--- config.mk ---
export PLATFORM = ihp-sg13g2
export DESIGN_NAME = rst_cipher_ctrl
export DESIGN_NICKNAME = d
export VERILOG_FILES = /design/src/rtl/rst_cipher_ctrl.sv
export SDC_FILE = /design/constraint.sdc
export NUM_CORES = 1
export LEC_CHECK = 0
export ABC_AREA = 1
export CORE_MARGIN = 20
export CORE_UTILIZATION = 45
export CTS_CLUSTER_DIAMETER = 100
export CTS_CLUSTER_SIZE = 8
export DETAILED_ROUTE_END_ITERATION = 6
export DONT_BUFFER_PORTS = 1
export PLACE_DENSITY = 0.59
export SETUP_SLACK_MARGIN = 0.1
export SYNTH_ARGS = -nofsm -noshare
export SYNTH_HDL_FRONTEND = slang
export SYNTH_SLANG_ARGS = --single-unit
--- constraint.sdc ---
create_clock -name clk -period 2.37 [get_ports clk]
set_clock_uncertainty 0.1 [all_clocks]
set_input_delay 0.5925 -clock clk [delete_from_list [all_inputs] [get_ports clk]]
set_output_delay 0.5925 -clock clk [all_outputs]
set_load 0.005 [all_outputs]
--- src/rtl/rst_cipher_ctrl.sv ---
// RST cipher sequencer: serial key capture and validation, rotation-table load,
// then per-character plaintext to (row header, column header) ciphertext pairs.
module rst_cipher_ctrl #(
    parameter int KEY_LEN = 12,
    parameter int TBL_LAT = 1
) (
    input  logic                 clk,
    input  logic                 rst,
    input  logic                 key_valid,
    input  logic [7:0]           key_char,
    output logic                 key_ready,
    input  logic                 rekey,
    output logic [8*KEY_LEN-1:0] tbl_key,
    output logic                 tbl_load,
    input  logic                 pt_valid,
    input  logic [7:0]           pt_char,
    output logic                 pt_ready,
    output logic                 ct_valid,
    output logic [7:0]           ct_char,
    input  logic                 ct_ready,
    output logic                 busy,
    output logic                 key_ok,
    output logic                 err_repeated_char,
    output logic                 err_invalid_key_char,
    output logic                 err_invalid_pt
);

    typedef enum logic [2:0] {S_LOAD, S_CFG, S_WAIT, S_RUN, S_ERR} state_t;
    typedef enum logic [1:0] {O_IDLE, O_HI, O_LO} ostage_t;

    localparam logic [3:0] KEY_LAST  = 4'(KEY_LEN - 1);
    localparam logic [3:0] WAIT_LAST = 4'(TBL_LAT - 1);

    state_t                    state, state_nx;
    ostage_t                   ostage;
    logic [KEY_LEN-1:0][7:0]   key_q;
    logic [3:0]                cnt;
    logic [3:0]                wait_cnt;
    logic [7:0]                col_byte;

    logic       key_acc, last_key, dup, key_bad;
    logic       err_rep_nx, err_inv_nx;
    logic       pt_acc, pt_ok, pt_alpha, pt_digit;
    logic [7:0] pt_lc;
    logic [5:0] pt_k;
    logic [2:0] pt_row, pt_col;
    logic [7:0] row_sel, col_sel;

    function automatic logic is_alnum(input logic [7:0] c);
        return (c >= 8'h41 && c <= 8'h5A) || (c >= 8'h61 && c <= 8'h7A) ||
               (c >= 8'h30 && c <= 8'h39);
    endfunction

    // Header layout interleaves row and column headers through the key.
    function automatic logic [3:0] row_key_idx(input logic [2:0] r);
        case (r)
            3'd0:    return 4'd0;
            3'd1:    return 4'd10;
            3'd2:    return 4'd2;
            3'd3:    return 4'd8;
            3'd4:    return 4'd4;
            default: return 4'd6;
        endcase
    endfunction

    function automatic logic [3:0] col_key_idx(input logic [2:0] c);
        case (c)
            3'd0:    return 4'd1;
            3'd1:    return 4'd11;
            3'd2:    return 4'd3;
            3'd3:    return 4'd9;
            3'd4:    return 4'd5;
            default: return 4'd7;
        endcase
    endfunction

    assign tbl_key   = key_q;
    assign key_ready = (state == S_LOAD);
    assign key_ok    = (state == S_RUN);
    assign busy      = !((state == S_RUN) && (ostage == O_IDLE));
    // A new character may enter in the same cycle the LO byte drains.
    assign pt_ready  = (state == S_RUN) &&
                       ((ostage == O_IDLE) || ((ostage == O_LO) && ct_ready));

    assign key_acc    = key_valid && key_ready && !rekey;
    assign last_key   = key_acc && (cnt == KEY_LAST);
    assign key_bad    = !is_alnum(key_char);
    assign err_rep_nx = err_repeated_char || (key_acc && dup);
    assign err_inv_nx = err_invalid_key_char || (key_acc && key_bad);
    assign pt_acc     = pt_valid && pt_ready && !rekey;

    always_comb begin
        dup = 1'b0;
        for (int i = 0; i < KEY_LEN; i++)
            if (4'(i) < cnt && key_q[i] == key_char) dup = 1'b1;
    end

    always_comb begin
        pt_lc = pt_char;
        if (pt_char >= 8'h41 && pt_char <= 8'h5A) pt_lc = pt_char | 8'h20;
        pt_alpha = (pt_lc >= 8'h61 && pt_lc <= 8'h7A);
        pt_digit = (pt_lc >= 8'h30 && pt_lc <= 8'h39);
        pt_ok    = pt_alpha || pt_digit;
        pt_k     = 6'd0;
        if (pt_alpha)      pt_k = 6'(pt_lc - 8'h61);
        else if (pt_digit) pt_k = 6'(pt_lc - 8'h30) + 6'd26;
        pt_row  = 3'(pt_k / 6'd6);
        pt_col  = 3'(pt_k % 6'd6);
        row_sel = key_q[row_key_idx(pt_row)];
        col_sel = key_q[col_key_idx(pt_col)];
    end

    always_ff @(posedge clk) begin
        if (rst) state <= S_LOAD;
        else     state <= state_nx;
    end

    always_comb begin
        state_nx = state;
        case (state)
            S_LOAD: if (last_key) state_nx = (err_rep_nx || err_inv_nx) ? S_ERR : S_CFG;
            S_CFG:  state_nx = S_WAIT;
            S_WAIT: if (wait_cnt == WAIT_LAST) state_nx = S_RUN;
            default: state_nx = state;
        endcase
        if (rekey) state_nx = S_LOAD;
    end

    always_ff @(posedge clk) begin
        if (rst) begin
            key_q                <= '0;
            cnt                  <= 4'd0;
            wait_cnt             <= 4'd0;
            tbl_load             <= 1'b0;
            ostage               <= O_IDLE;
            ct_valid             <= 1'b0;
            ct_char              <= 8'h00;
            col_byte             <= 8'h00;
            err_repeated_char    <= 1'b0;
            err_invalid_key_char <= 1'b0;
            err_invalid_pt       <= 1'b0;
        end else begin
            tbl_load <= (state == S_CFG) && !rekey;
            if (rekey) begin
                // Key bytes are kept; only lifecycle and output state restart.
                cnt                  <= 4'd0;
                wait_cnt             <= 4'd0;
                ostage               <= O_IDLE;
                ct_valid             <= 1'b0;
                err_repeated_char    <= 1'b0;
                err_invalid_key_char <= 1'b0;
                err_invalid_pt       <= 1'b0;
            end else begin
                if (key_acc) begin
                    key_q[cnt]           <= key_char;
                    cnt                  <= cnt + 4'd1;
                    err_repeated_char    <= err_rep_nx;
                    err_invalid_key_char <= err_inv_nx;
                end
                wait_cnt <= (state == S_WAIT) ? wait_cnt + 4'd1 : 4'd0;
                case (ostage)
                    O_HI: if (ct_ready) begin
                        ct_char <= col_byte;
                        ostage  <= O_LO;
                    end
                    O_LO: if (ct_ready) begin
                        ct_valid <= 1'b0;
                        ostage   <= O_IDLE;
                    end
                    default: ;
                endcase
                if (pt_acc) begin
                    if (pt_ok) begin
                        ct_char  <= row_sel;
                        col_byte <= col_sel;
                        ct_valid <= 1'b1;
                        ostage   <= O_HI;
                    end else begin
                        err_invalid_pt <= 1'b1;
                    end
                end
            end
        end
    end

endmodule

## Yosys cells after proc, flatten, opt, wreduce, memory -nomap -nowiden

Index checks and enable logic that the tools add are counted.

| cells by class | value |
|---|---|
| div/mod/pow operators | 2 |
| magnitude comparators | 28 |
| multiplexer cells | 41 |
| bitwise logic cells | 3 |
| reductions and logical operators | 52 |
| equality and inequality tests | 28 |
| add/subtract/negate cells | 5 |

Operators by type and width:

| kind | count |
|---|---|
| $bwmux W96 | 1 |
| $eq A8 B8 Y1 | 12 |
| $bmux W8 S4 | 2 |
| $mux W8 | 7 |
| $pmux W4 S5 | 2 |
| $demux W8 S4 | 1 |
| $ge A8 B7 Y1 const B | 4 |
| $le A8 B7 Y1 const B | 4 |
| $logic_and A1 B1 Y1 | 30 |
| $eq A3 B2 Y1 const B | 6 |
| $mux W6 | 3 |
| $ge A8 B6 Y1 const B | 2 |
| $le A8 B6 Y1 const B | 2 |
| $lt A3 B4 Y1 const A | 4 |
| $lt A4 B4 Y1 const A | 4 |
| $mux W1 | 16 |
| $lt A4 B5 Y1 const B | 3 |
| $sub A6 B6 Y6 const B | 2 |
| $eq A3 B1 Y1 const B | 3 |
| $logic_not A3 Y1 | 3 |
| $mux W3 | 3 |
| $pmux W3 S3 | 1 |
| $add A4 B1 Y4 const B | 2 |
| $lt A1 B4 Y1 const A | 2 |
| 23 further kinds | 40 |

| storage, ports and cells | value |
|---|---|
| word-level logic and storage cells | 182 |
| bits in registers | 130 |

## Logic depth before layout (Yosys ltp)

Gate-level depths: netlist of the first run.

| logic depth | value |
|---|---|
| depth in word-level cells | 20 |
| mapped depth | 20 |
| gate-level depth less buffers | 18 |

## Worst setup path before layout of the first run

Ideal clock, no wire load.

| timing | value |
|---|---|
| kind | input to register |
| start | input port pt_char[2] |
| end | register col_byte[1] |
| stages | 19 |
| buffers on the path | 4 |
| arrival | 1.946 ns |
| path slack | 0.202 ns |
| path through | nor2_2 nand4_1 nand2_2 inv_4 nand2_2 nand2_1 nand2b_2 nand2_1 nand3_1 buf_4 nand2_2 buf_8 nand2_2 buf_8 nand2_2 buf_8 a21oi_2 o21ai_1 a21oi_2 |

| between the ends | value |
|---|---|
| cells in the longest elaborated chain, start to end | 12 |
| elaborated cells between the ends (all ways) | 26 |
| those cells by class | 3 x add/sub; 1 x div; 6 x order compare; 4 x eq/ne; 6 x mux; 6 x reduce/logical |

Ends and longest elaborated chain:

| element | line | source |
|---|---|---|
| from (decl) | 16 | `input logic [7:0] pt_char,` |
| $ge A8 B7 Y1 or $le A8 B7 Y1 (tied branches) | 100 | `if (pt_char >= 8'h41 && pt_char <= 8'h5A) pt_lc = pt_char \| 8'h20;` |
| $logic_and A1 B1 Y1 | 100 |  |
| $mux W6 * | 100 |  |
| $sub A6 B6 Y6 (tied with other cells) | 106 | `else if (pt_digit) pt_k = 6'(pt_lc - 8'h30) + 6'd26;` |
| $add A6 B5 Y6 or $logic_and A1 B1 Y1 (tied branches) | 106, 102 |  |
| $mux W6 | 106 |  |
| $mux W6 | 105 | `if (pt_alpha) pt_k = 6'(pt_lc - 8'h61);` |
| $mod A6 B3 Y6 | 108 | `pt_col = 3'(pt_k % 6'd6);` |
| $eq A3 B3 Y1 (tied with other cells) | 67 | `case (c)` |
| $pmux W4 S5 | 67 |  |
| $bmux W8 S4 | 110 | `col_sel = key_q[col_key_idx(pt_col)];` |
| $mux W8 (not written as such) | 110 |  |
| to (signal assigned) | 175 | `col_byte <= col_sel;` |
| to (decl) | 39 | `logic [7:0] col_byte;` |

Mark *: on every way between the ends. The rest lies on a longest branch, timed or not. The select of a mux whose other input is x is not followed.
A chain may end at the register's enable or synchronous reset.

## Worst setup path in the final report of the first run

| timing | value |
|---|---|
| start | input port pt_char[7] |
| end | register col_byte[0] |

| between the ends | value |
|---|---|
| cells in the longest elaborated chain, start to end | 12 |
| elaborated cells between the ends (all ways) | 26 |
| those cells by class | 3 x add/sub; 1 x div; 6 x order compare; 4 x eq/ne; 6 x mux; 6 x reduce/logical |

Ends and longest elaborated chain:

| element | line |
|---|---|
| $ge A8 B7 Y1 or $le A8 B7 Y1 (tied branches) | 100 |
| $logic_and A1 B1 Y1 | 100 |
| $mux W6 | 100 |
| $sub A6 B6 Y6 (tied with other cells) | 106 |
| $add A6 B5 Y6 or $logic_and A1 B1 Y1 (tied branches) | 106, 102 |
| $mux W6 | 106 |
| $mux W6 | 105 |
| $mod A6 B3 Y6 | 108 |
| $eq A3 B3 Y1 (tied with other cells) | 67 |
| $pmux W4 S5 | 67 |
| $bmux W8 S4 | 110 |
| $mux W8 (not written as such) | 110 |

Several ways; a longest one is shown, not always the timed one. The select of a mux whose other input is x is not followed.

==> flow_metrics.tcl, run 1 <==
set metrics [dict create \
    clkLatencyLatePin_ns 0.37 \
    fmax_ghz 0.4950 \
    io_buffers 0 \
    power_density_nw_per_um2 358.2 \
    criticalPathCategory "input pin to flip-flop" \
    fin_crit_sh_pct 85.24 \
    cp_max_fo 7 \
    power.total_mw 6.206 \
    drt_iter0_drc 318 \
    p_sw_mw 1.086 \
    rsz0062_at_grt "no" \
    ys_seq_area_share_pct 43.02 \
    drive_gt1_share_pct 6.993 \
    violations "max-fanout violations" \
    tightest_slew_ns 0.3551 \
    antennaDiodeCount 0 \
    cts_tree "done" \
    synth.distinct_cells 30 \
    fp-row-count 47 \
    synth_top_area_share_pct 43.02 \
    p_clk_share_pct 45.9 \
    grt.overflow.total 0 \
    ys_ff_latch 130 \
    fin_nets 1309 \
    ant_nets 0 \
    max-clock-path-buffers 3 \
    vias 7761 \
    combPwrFrac_pct 5.5 \
    endpoint_kind "flip-flop" \
    maxSlewViolCount 0 \
    synth_area_leader_cell "dfrbpq_1" \
    finalHoldViolCount 0 \
    place_ws_ns 0.01968 \
    maxCapViolCount 0 \
    dieHeight_um 221.4 \
    finalWirelength_um 39080 \
    finalWorstSetupSlack_ns 0.3499 \
    grt_pass1_vias 7612 \
    gp_congestion 0.5170 \
    cts_resized 0 \
    fp.coreArea_um2 32150 \
    vias_per_cell 6.030 \
    layout_commonest_cell "o21ai_1" \
    grt_use_total_pct 10.59 \
    crit_arrival_ns 2.17 \
    final_cell_mix "o21ai_1, a21oi_1, inv_1" \
    clock_tree.root_cell "buf_8" \
    rrSetupSlack_ns 0.38 \
    status "finished, violations left" \
    cts_setup_buffers 0 \
    finalCriticalPeriod_ns 2.020 \
    io_pins 135 \
    numCtsBuffers 49 \
    required_ns 2.52 \
    routedWlPerCell_um 30.37 \
    p_leak_nw 1001 \
    antenna_found_initial 0 \
    grt_start_max_net_pins 29 \
    finalSetupTns_ns 0 \
    dr.pass1.iters 5 \
    start_kind "input pin" \
    finalSetupViolations 0 \
    clock_sinks 130 \
    syn-mean-instance-area_um2 13.53 \
    tap-cell-count 0 \
    design.die.area_um2 49010 \
    grt_first_pass_wirelength_um 57100 \
    initial_core_util_pct 46.05 \
    seqPwrFrac_pct 48.6 \
    cellInternalPower_mw 5.119 \
    drc 0 \
    vdd_ir_drop_max_mv 3.180 \
    syn_inst 1094 \
    hold_buffers 0 \
    syn-cell-area_um2 14810 \
    drv_fanout 1 \
    slew-limit-headroom_pct 85.84 \
    die_width_um 221.4 \
    place_hpwl_um 30500 \
    hold_path_class "flip-flop to flip-flop" \
    area_delta_synth_final_pct 17.01 \
    synth_area_leaders "dfrbpq_1, o21ai_1, a21oi_1" \
    swShare_pct 17.50 \
    htree_levels 5 \
    yosys_warnings 1 \
    clk_pin_slew_ns 0.02 \
]
-- routing by layer --
metal	vias to the layer above	track usage (%)	routed length (µm)
Metal3	171	18.55	18980
Metal5	-	0	0
Metal2	3593	24.34	19000
Metal1	3997	-	-
Metal4	0	0.03619	1108
-- area by class of cell --
cell class                      count  area (µm²)
Clock buffer                       49        1504
Clock inverter                      2       10.89
Fill cell                        1914       14830
Inverter                          140       771.1
Multi-Input combinational cell    747        7009
Sequential cell                   130        6369
Tie cell                          130       943.5
Timing Repair Buffer               89       716.7
-- synth_stat cells (all sizes together) --
master / n
and2: 8
nand2b: 19
a221oi: 8
nand2: 142
a22oi: 10
nor2b: 8
xnor2: 13
buf: 76
nor3: 21
nand3: 74
o21ai: 157
tiehi: 1
dfrbpq: 130
xor2: 52
nand3b: 1
inv: 140
and3: 1
nor2: 49
a21oi: 163
nor4: 10
nand4: 11
-- power by group through the flow --
stage | clock network (mW) | logic, mW | registers (mW)
after floorplan | 0 | 0.291 | 3.03
after global placement | 0 | 0.328 | 3.04
after detailed placement | 0 | 0.330 | 3.04
after CTS | 2.86 | 0.332 | 3.02
after global routing | 2.98 | 0.380 | 3.02
final | 2.85 | 0.341 | 3.02
-- worst max-delay path: stages --
cell and delay, ns:
inv_1 0.04, nand4_1 0.16, nand3b_1 0.19, nand2_1 0.11, nand2b_2 0.09, nand2_1 0.07, nand3_1 0.18, buf_1 0.18
nand3_1 0.13, nand3_1 0.13, nand2_1 0.08, nand2_1 0.06, nor2b_1 0.08, a21oi_2 0.06
-- registers in the layout (all words and copies together), names as in the netlist --
register / cells
tbl_load: 1
ct_valid: 1
ct_char: 8
tbl_key: 96
state: 3
err_invalid_key_char: 1
cnt: 4
ostage: 2
col_byte: 8
err_invalid_pt: 1
wait_cnt: 4
err_repeated_char: 1
-- path summary, 6_finish.rpt --
kind	start	endpoint	cells past startpoint
worst max-delay path	pt_char[7]	col_byte[0]	14
worst min-delay path	wait_cnt[0]	wait_cnt[0]	1
worst max register to register	state[2]	tbl_key[15]	9
worst min register to register	wait_cnt[0]	wait_cnt[0]	1
-- stage by stage --
step / instances / instance area, µm² / util [%] / hold slack, ns
after floorplan: 1223 / 15740 / - / 0.1463
after CTS: 1287 / 17320 / 53.89 / 0.1559
final: 1287 / 17320 / 53.89 / 0.1709
after global placement: 1236 / 15810 / 49.17 / 0.1658
after detailed placement: 1236 / 15810 / 49.17 / 0.1678
after global routing: 1287 / 17320 / 53.89 / 0.1433
-- cell families after synthesis --
logic type | count (synthesis) | share of synthesized area (%)
flip-flops | 130 | 43.02
AND/OR/NAND/NOR | 344 | 19.40
buffers and inverters | 216 | 9.596
XOR/XNOR | 65 | 6.373
AO/OA/AOI/OAI | 338 | 21.57
other | 1 | 0.04902
Note: power is estimated with default switching activity, not from simulation.
==> inputs of run 2 (changes only) <==
--- a/config.mk
+++ b/config.mk
@@ -6,13 +6,13 @@
 export NUM_CORES = 1
 export LEC_CHECK = 0
 export ABC_AREA = 1
+export BUFFER_PORTS_ARGS = -buffer_cell sg13g2_buf_2
 export CORE_MARGIN = 20
 export CORE_UTILIZATION = 45
 export CTS_CLUSTER_DIAMETER = 100
 export CTS_CLUSTER_SIZE = 8
 export DETAILED_ROUTE_END_ITERATION = 6
-export DONT_BUFFER_PORTS = 1
-export PLACE_DENSITY = 0.59
+export PLACE_DENSITY = 0.64
 export SETUP_SLACK_MARGIN = 0.1
 export SYNTH_ARGS = -nofsm -noshare
 export SYNTH_HDL_FRONTEND = slang
==> constraint.sdc (replaced) <==
create_clock -name clk -period 2.37 [get_ports clk]
set_clock_uncertainty 0.1 [all_clocks]
set_input_delay 0.1185 -clock clk [delete_from_list [all_inputs] [get_ports clk]]
set_output_delay 0.1185 -clock clk [all_outputs]
set_load 0.005 [all_outputs]
==> run 2 against run 1 <==
- the flow still finishes with violations (max-fanout violations)
- non-clock buffer count grew 169
- first-iteration DRC count grew 46%
- largest power group unchanged
- clock power is essentially flat
- critical endpoint is now state[0]
==> flow_metrics.tcl, run 2 (synthesis results as in run 1) <==
set metrics [dict create \
    status "finished, violations left" \
    violations "max-fanout violations" \
    drt_iter0_drc 463 \
    initial_core_util_pct 46.05 \
    cellInternalPower_mw 5.153 \
    clock_sinks 130 \
    grt_start_max_net_pins 17 \
    drive_gt1_share_pct 15.52 \
    antennaDiodeCount 0 \
    tap-cell-count 0 \
    grt_pass1_vias 8329 \
    ant_nets 0 \
    startpoint "key_char[1]" \
    drv_fanout 1 \
    gp_congestion 0.5183 \
    r2r_end "state[0]" \
    rsz0062_at_grt "no" \
    cp_max_fo 8 \
    maxCapViolCount 0 \
    power.total_mw 6.293 \
    critPathSlowestCell "dlygate4sd3_1" \
    finalWorstSetupSlack_ns 0.4133 \
    fillers 1876 \
    final_util_pct 58.72 \
    swShare_pct 18.10 \
    tightest_slew_ns 0.4423 \
    finalCriticalPeriod_ns 1.957 \
    design.die.area_um2 49010 \
    multi_input_area_um2 7009 \
    cpPeakStageDelay_ns 0.35 \
    max-clock-path-buffers 3 \
    r2r_cells 14 \
    final_cell_mix "o21ai_1, a21oi_1, buf_2" \
    seqPwrFrac_pct 47.9 \
    clock_tree.root_cell "buf_8" \
    crit_arrival_ns 2.10 \
    dieHeight_um 221.4 \
    fin_crit_sh_pct 82.56 \
    antenna_found_initial 0 \
    drc 0 \
    criticalPathCategory "input pin to flip-flop" \
    cts_resized 0 \
    fmax_ghz 0.5111 \
    endpoint_kind "flip-flop" \
    vias 8378 \
    io_pins 135 \
    clkLatencyLatePin_ns 0.38 \
    place_ws_ns 0.2412 \
    rrSetupSlack_ns 0.45 \
    vdd_ir_drop_max_mv 11.34 \
    vias_per_cell 5.754 \
    power_density_nw_per_um2 333.3 \
    finalSetupViolations 0 \
    hold_depth 3 \
    wl_metal3_um 18990 \
    finalSetupTns_ns 0 \
    maxSlewViolCount 0 \
    layout_commonest_cell "o21ai_1" \
    regArea_um2 6369 \
    p_clk_share_pct 45.0 \
    whs_ns 0.05272 \
    routedWlPerCell_um 27.89 \
    required_ns 2.52 \
    grt_use_total_pct 10.95 \
    metal4_length_um 1130 \
    fin_nets 1478 \
    area_delta_synth_final_pct 27.50 \
    p_leak_nw 919.6 \
    fp-row-count 47 \
    wl_metal2_um 20400 \
    grt.overflow.total 0 \
    path_common_cell "nand2_1" \
    io_buffers 134 \
    cts_tree "done" \
    p_sw_mw 1.139 \
    hold_path_class "input pin to flip-flop" \
    crit_buf_inv 4 \
    path_cells "dlygate4sd3_1, buf_2, buf_1, buf_1, nand2_1, nand4_1, nor4_1, nand3_1, nand2_1, nor4_1, nand2_1, nand2_1, nand3_1, nand2_1, nand2_1, a21oi_1" \
    slew-limit-headroom_pct 82.36 \
    clk_pin_slew_ns 0.02 \
    htree_levels 5 \
    cts_setup_buffers 0 \
    start_kind "input pin" \
    finalHoldViolCount 0 \
    r2r_start "cnt[2]" \
    place_hpwl_um 32730 \
    worstHoldStart "key_char[7]" \
    fp.coreArea_um2 32150 \
    holdPathEnd "tbl_key[7]" \
    numCtsBuffers 49 \
    die_width_um 221.4 \
    finalWirelength_um 40600 \
    grt_first_pass_wirelength_um 60240 \
    crit_family "buffers and inverters" \
    dr.pass1.iters 4 \
    combPwrFrac_pct 7.1 \
    largest_reg_flops 96 \
]
-- run 2: changes by cell type in the layout (fill, tap and decap cells not counted), sizes merged --
cell         before  now
buf             138  296
dlygate4sd3       0   11
-- run 2: metrics by stage --
stage	instance area, µm²	cells
floorplan	15740	1223
global placement	17180	1394
detailed placement	17180	1394
CTS	18880	1456
global route	18880	1456
finish	18880	1456
-- run 2: routing by layer --
layer   track usage [%]  share of wire [%]
Metal3            18.40                 47
Metal5                0               0.19
Metal4           0.1538                2.8
Metal2            26.04                 50
-- run 2: tightest hold or removal path, cell delays in order --
cell     delay, ns
buf_2         0.07
inv_1         0.18
a21oi_1       0.10
-- run 2: area by class of cell --
| class | count | share of cell area (%) |
|---|---|---|
| inverter | 140 | 4.085 |
| multi-input combinational | 747 | 37.13 |
| tie | 130 | 4.998 |
| timing repair buffer | 258 | 12.02 |
| sequential | 130 | 33.74 |
| clock buffer | 49 | 7.968 |
| clock inverter | 2 | 0.05767 |
-- run 2: worst max-delay path by stage --
stage / end / cells after the start
finish: state[0] / 16
floorplan: col_byte[1] / 19
detailed placement: ct_char[2] / 17
CTS: tbl_key[43] / 10
global route: state[0] / 14
global placement: ct_char[3] / 16
-- run 2: power by group through the flow --
stage          registers [mW]  logic (mW)  clock network (mW)
2_1_floorplan            3.03       0.291                   0
3_3_place_gp             3.04       0.417                   0
3_5_place_dp             3.04       0.421                   0
4_1_cts                  3.02       0.435                2.85
5_1_grt                  3.02       0.489                2.97
6_report                 3.02       0.445                2.83
-- run 2: timing repair --
item,4_1_cts,5_1_grt
hold endpoints to repair,30,0
hold buffers,11,0
endpoints found under the setup margin,0,0
==> inputs of run 3 (changes only) <==
--- a/config.mk
+++ b/config.mk
@@ -5,14 +5,14 @@
 export SDC_FILE = /design/constraint.sdc
 export NUM_CORES = 1
 export LEC_CHECK = 0
-export ABC_AREA = 1
+export ABC_AREA = 0
 export BUFFER_PORTS_ARGS = -buffer_cell sg13g2_buf_2
 export CORE_MARGIN = 20
 export CORE_UTILIZATION = 45
 export CTS_CLUSTER_DIAMETER = 100
 export CTS_CLUSTER_SIZE = 8
 export DETAILED_ROUTE_END_ITERATION = 6
-export PLACE_DENSITY = 0.64
+export PLACE_DENSITY = 0.67
 export SETUP_SLACK_MARGIN = 0.1
 export SYNTH_ARGS = -nofsm -noshare
 export SYNTH_HDL_FRONTEND = slang
==> constraint.sdc (replaced) <==
create_clock -name clk -period 1.6 [get_ports clk]
set_clock_uncertainty 0.1 [all_clocks]
set_input_delay 0.08 -clock clk [delete_from_list [all_inputs] [get_ports clk]]
set_output_delay 0.08 -clock clk [all_outputs]
set_load 0.005 [all_outputs]
==> run 3 against run 2 <==
- the flow still finishes with violations (max-fanout violations)
- core utilization is 9.7 points higher
- global-route usage is 1.1 points higher
- non-clock buffer count is 243 higher
- worst hold slack worse by 0.0073 ns
- register-to-register slack worse by 0.42 ns
- via count is 9.6% higher
- wire length is 13% higher
==> flow_metrics.tcl, run 3 <==
set metrics [dict create \
    clock_sinks 130 \
    synth_most_common_cell "nand2_1" \
    hold_path_class "input pin to flip-flop" \
    clock_tree.root_cell "buf_8" \
    final_cell_mix "buf_1, buf_2, nand2_1" \
    gp_congestion 0.5143 \
    start_kind "flip-flop" \
    routedWlPerCell_um 28.77 \
    finalWorstSetupSlack_ns 0.03308 \
    drc 0 \
    synth_area_leader_cell "dfrbpq_1" \
    antenna_found_initial 0 \
    maxSlewViolCount 0 \
    area_delta_synth_final_pct 47.57 \
    grt_start_max_net_pins 17 \
    p_clk_share_pct 44.9 \
    drv_fanout 1 \
    swShare_pct 17.33 \
    wl_metal3_um 20090 \
    dieHeight_um 222.7 \
    path_cells "xor2_1, nor4_2, buf_2, a22oi_1, a21oi_2, o21ai_1, nand4_1, a21oi_2, a21o_1, a21o_1" \
    power_density_nw_per_um2 422.7 \
    finalCriticalPeriod_ns 1.567 \
    hold_depth 5 \
    place_ws_ns -0.4202 \
    crit_family "compound AO/OA/AOI/OAI gates" \
    synth_area_leaders "dfrbpq_1, nand2_1, a21oi_1" \
    synthFlopType "dfrbpq_1" \
    antennaDiodeCount 0 \
    ys_seq_area_share_pct 42.41 \
    fp.coreArea_um2 32410 \
    max-clock-path-buffers 3 \
    cpPeakStageDelay_ns 0.26 \
    cellInternalPower_mw 7.744 \
    die_width_um 222.7 \
    initial_core_util_pct 46.34 \
    htree_levels 5 \
    clk_pin_slew_ns 0.02 \
    clkLatencyLatePin_ns 0.38 \
    violations "max-fanout violations" \
    criticalPathCategory "flip-flop to flip-flop" \
    io_buffers 134 \
    required_ns 1.76 \
    wl_metal2_um 23310 \
    drt_iter0_drc 603 \
    ys_ff_latch 130 \
    critPathSlowestCell "nand4_1" \
    cts_tree "done" \
    dr.pass1.iters 5 \
    syn-mean-instance-area_um2 14.93 \
    crit_buf_inv 1 \
    fp-row-count 47 \
    power.total_mw 9.368 \
    slew-limit-headroom_pct 90.32 \
    layout_commonest_cell "buf_1" \
    vias_per_cell 5.762 \
    syn-cell-area_um2 15020 \
    rsz0062_at_grt "yes" \
    whs_ns 0.04543 \
    finalSetupTns_ns 0 \
    grt_pass1_vias 8881 \
    finalSetupViolations 0 \
    io_pins 135 \
    syn_inst 1006 \
    place_hpwl_um 34900 \
    cp_max_fo 2 \
    status "finished, violations left" \
    finalWirelength_um 45860 \
    r2r_cells 10 \
    p_sw_mw 1.623 \
    design.die.area_um2 49590 \
    synth.distinct_cells 32 \
    synth_top_area_share_pct 42.41 \
    synth_common_cells "nand2_1, dfrbpq_1, a21oi_1" \
    yosys_warnings 1 \
    vdd_ir_drop_max_mv 15.59 \
    maxCapViolCount 0 \
    crit_arrival_ns 1.73 \
    path_depth 10 \
    tightest_slew_ns 0.2428 \
    grt.overflow.total 0 \
    fin_nets 1616 \
    ant_nets 0 \
    finalHoldViolCount 0 \
    vias 9185 \
    fin_crit_sh_pct 97.93 \
    endpoint_kind "flip-flop" \
    grt_use_total_pct 12.08 \
    largest_reg_flops 96 \
    drive_gt1_share_pct 24.84 \
    seqPwrFrac_pct 47.3 \
    numCtsBuffers 49 \
    combPwrFrac_pct 7.8 \
    grt_first_pass_wirelength_um 66590 \
    fmax_ghz 0.6382 \
    p_leak_nw 798.3 \
    metal4_length_um 2397 \
    tap-cell-count 0 \
]
[run 3: cell types whose count changed after synthesis, sizes merged, moves of 12 or more]
cell | previous run | this run
a21o | 0 | 12
a21oi | 163 | 119
a221oi | 8 | 21
buf | 76 | 93
inv | 140 | 38
mux2 | 0 | 22
nand2 | 142 | 181
nand3 | 74 | 15
nor2 | 49 | 68
nor2b | 8 | 20
o21ai | 157 | 49
xnor2 | 13 | 64
[run 3: cell families after synthesis]
| logic type | Yosys count | share of synthesized area, % |
|---|---|---|
| AND/OR/NAND/NOR | 390 | 21.46 |
| buffers and inverters | 131 | 6.706 |
| AO/OA/AOI/OAI | 217 | 14.35 |
| other | 1 | 0.04833 |
| multiplexers | 30 | 4.688 |
| XOR/XNOR | 107 | 10.34 |
| flip-flops | 130 | 42.41 |
[run 3: path summary, 6_finish.rpt]
check | startpoint | endpoint | slack (ns)
min reg2reg | err_invalid_pt | err_invalid_pt | 0.19
max reg2reg | tbl_key[45] | state[0] | 0.03
max | tbl_key[45] | state[0] | 0.03
min | key_char[7] | tbl_key[39] | 0.05
[run 3: stage by stage]
step                util, %  cell area (µm²)  cells
finish                68.39            22160   1594
global route          68.39            22160   1594
CTS                   66.44            21530   1578
detailed placement    59.29            19210   1480
global placement      59.29            19210   1480
floorplan                 -            16030   1135
[run 3: final cells by class]
cell class | count | area [µm²]
Clock inverter | 2 | 10.89
Clock buffer | 49 | 1504
Sequential cell | 130 | 6383
Fill cell | 1601 | 10240
Inverter | 38 | 208.7
Timing Repair Buffer | 501 | 5057
Multi-Input combinational cell | 744 | 8054
Tie cell | 130 | 943.5
[run 3: worst register-to-register path: stages (launching register included)]
cell and delay (ns):
dfrbpq_2 0.19, xor2_1 0.13, nor4_2 0.06, buf_2 0.09
a22oi_1 0.09, a21oi_2 0.07, o21ai_1 0.12, nand4_1 0.26
a21oi_2 0.12, a21o_1 0.13, a21o_1 0.10
[run 3: timing repair]
item | 4_1_cts | 5_1_grt
setup buffers | 18 | 14
setup endpoints to repair | 22 | 106
endpoints found under the hold margin | 57 | 2
hold buffers | 29 | 2
pin swaps | 22 | 47
gates resized for setup | 35 | 109
[run 3: power by group through the flow]
stage	combinational [mW]	sequential [mW]	clock, mW
after global placement	0.611	4.46	0
after floorplan	0.387	4.46	0
final	0.731	4.43	4.21
after global routing	0.779	4.43	4.38
after detailed placement	0.618	4.46	0
after CTS	0.695	4.43	4.20
[run 3: layer usage]
| metal | GRT usage, % | vias up | share of wire, % |
|---|---|---|---|
| Metal3 | 19.14 | 405 | 44 |
| Metal4 | 0.3309 | 10 | 5.2 |
| Metal1 | - | 4563 | - |
| Metal5 | 0 | - | 0.13 |
| Metal2 | 30.00 | 4207 | 51 |
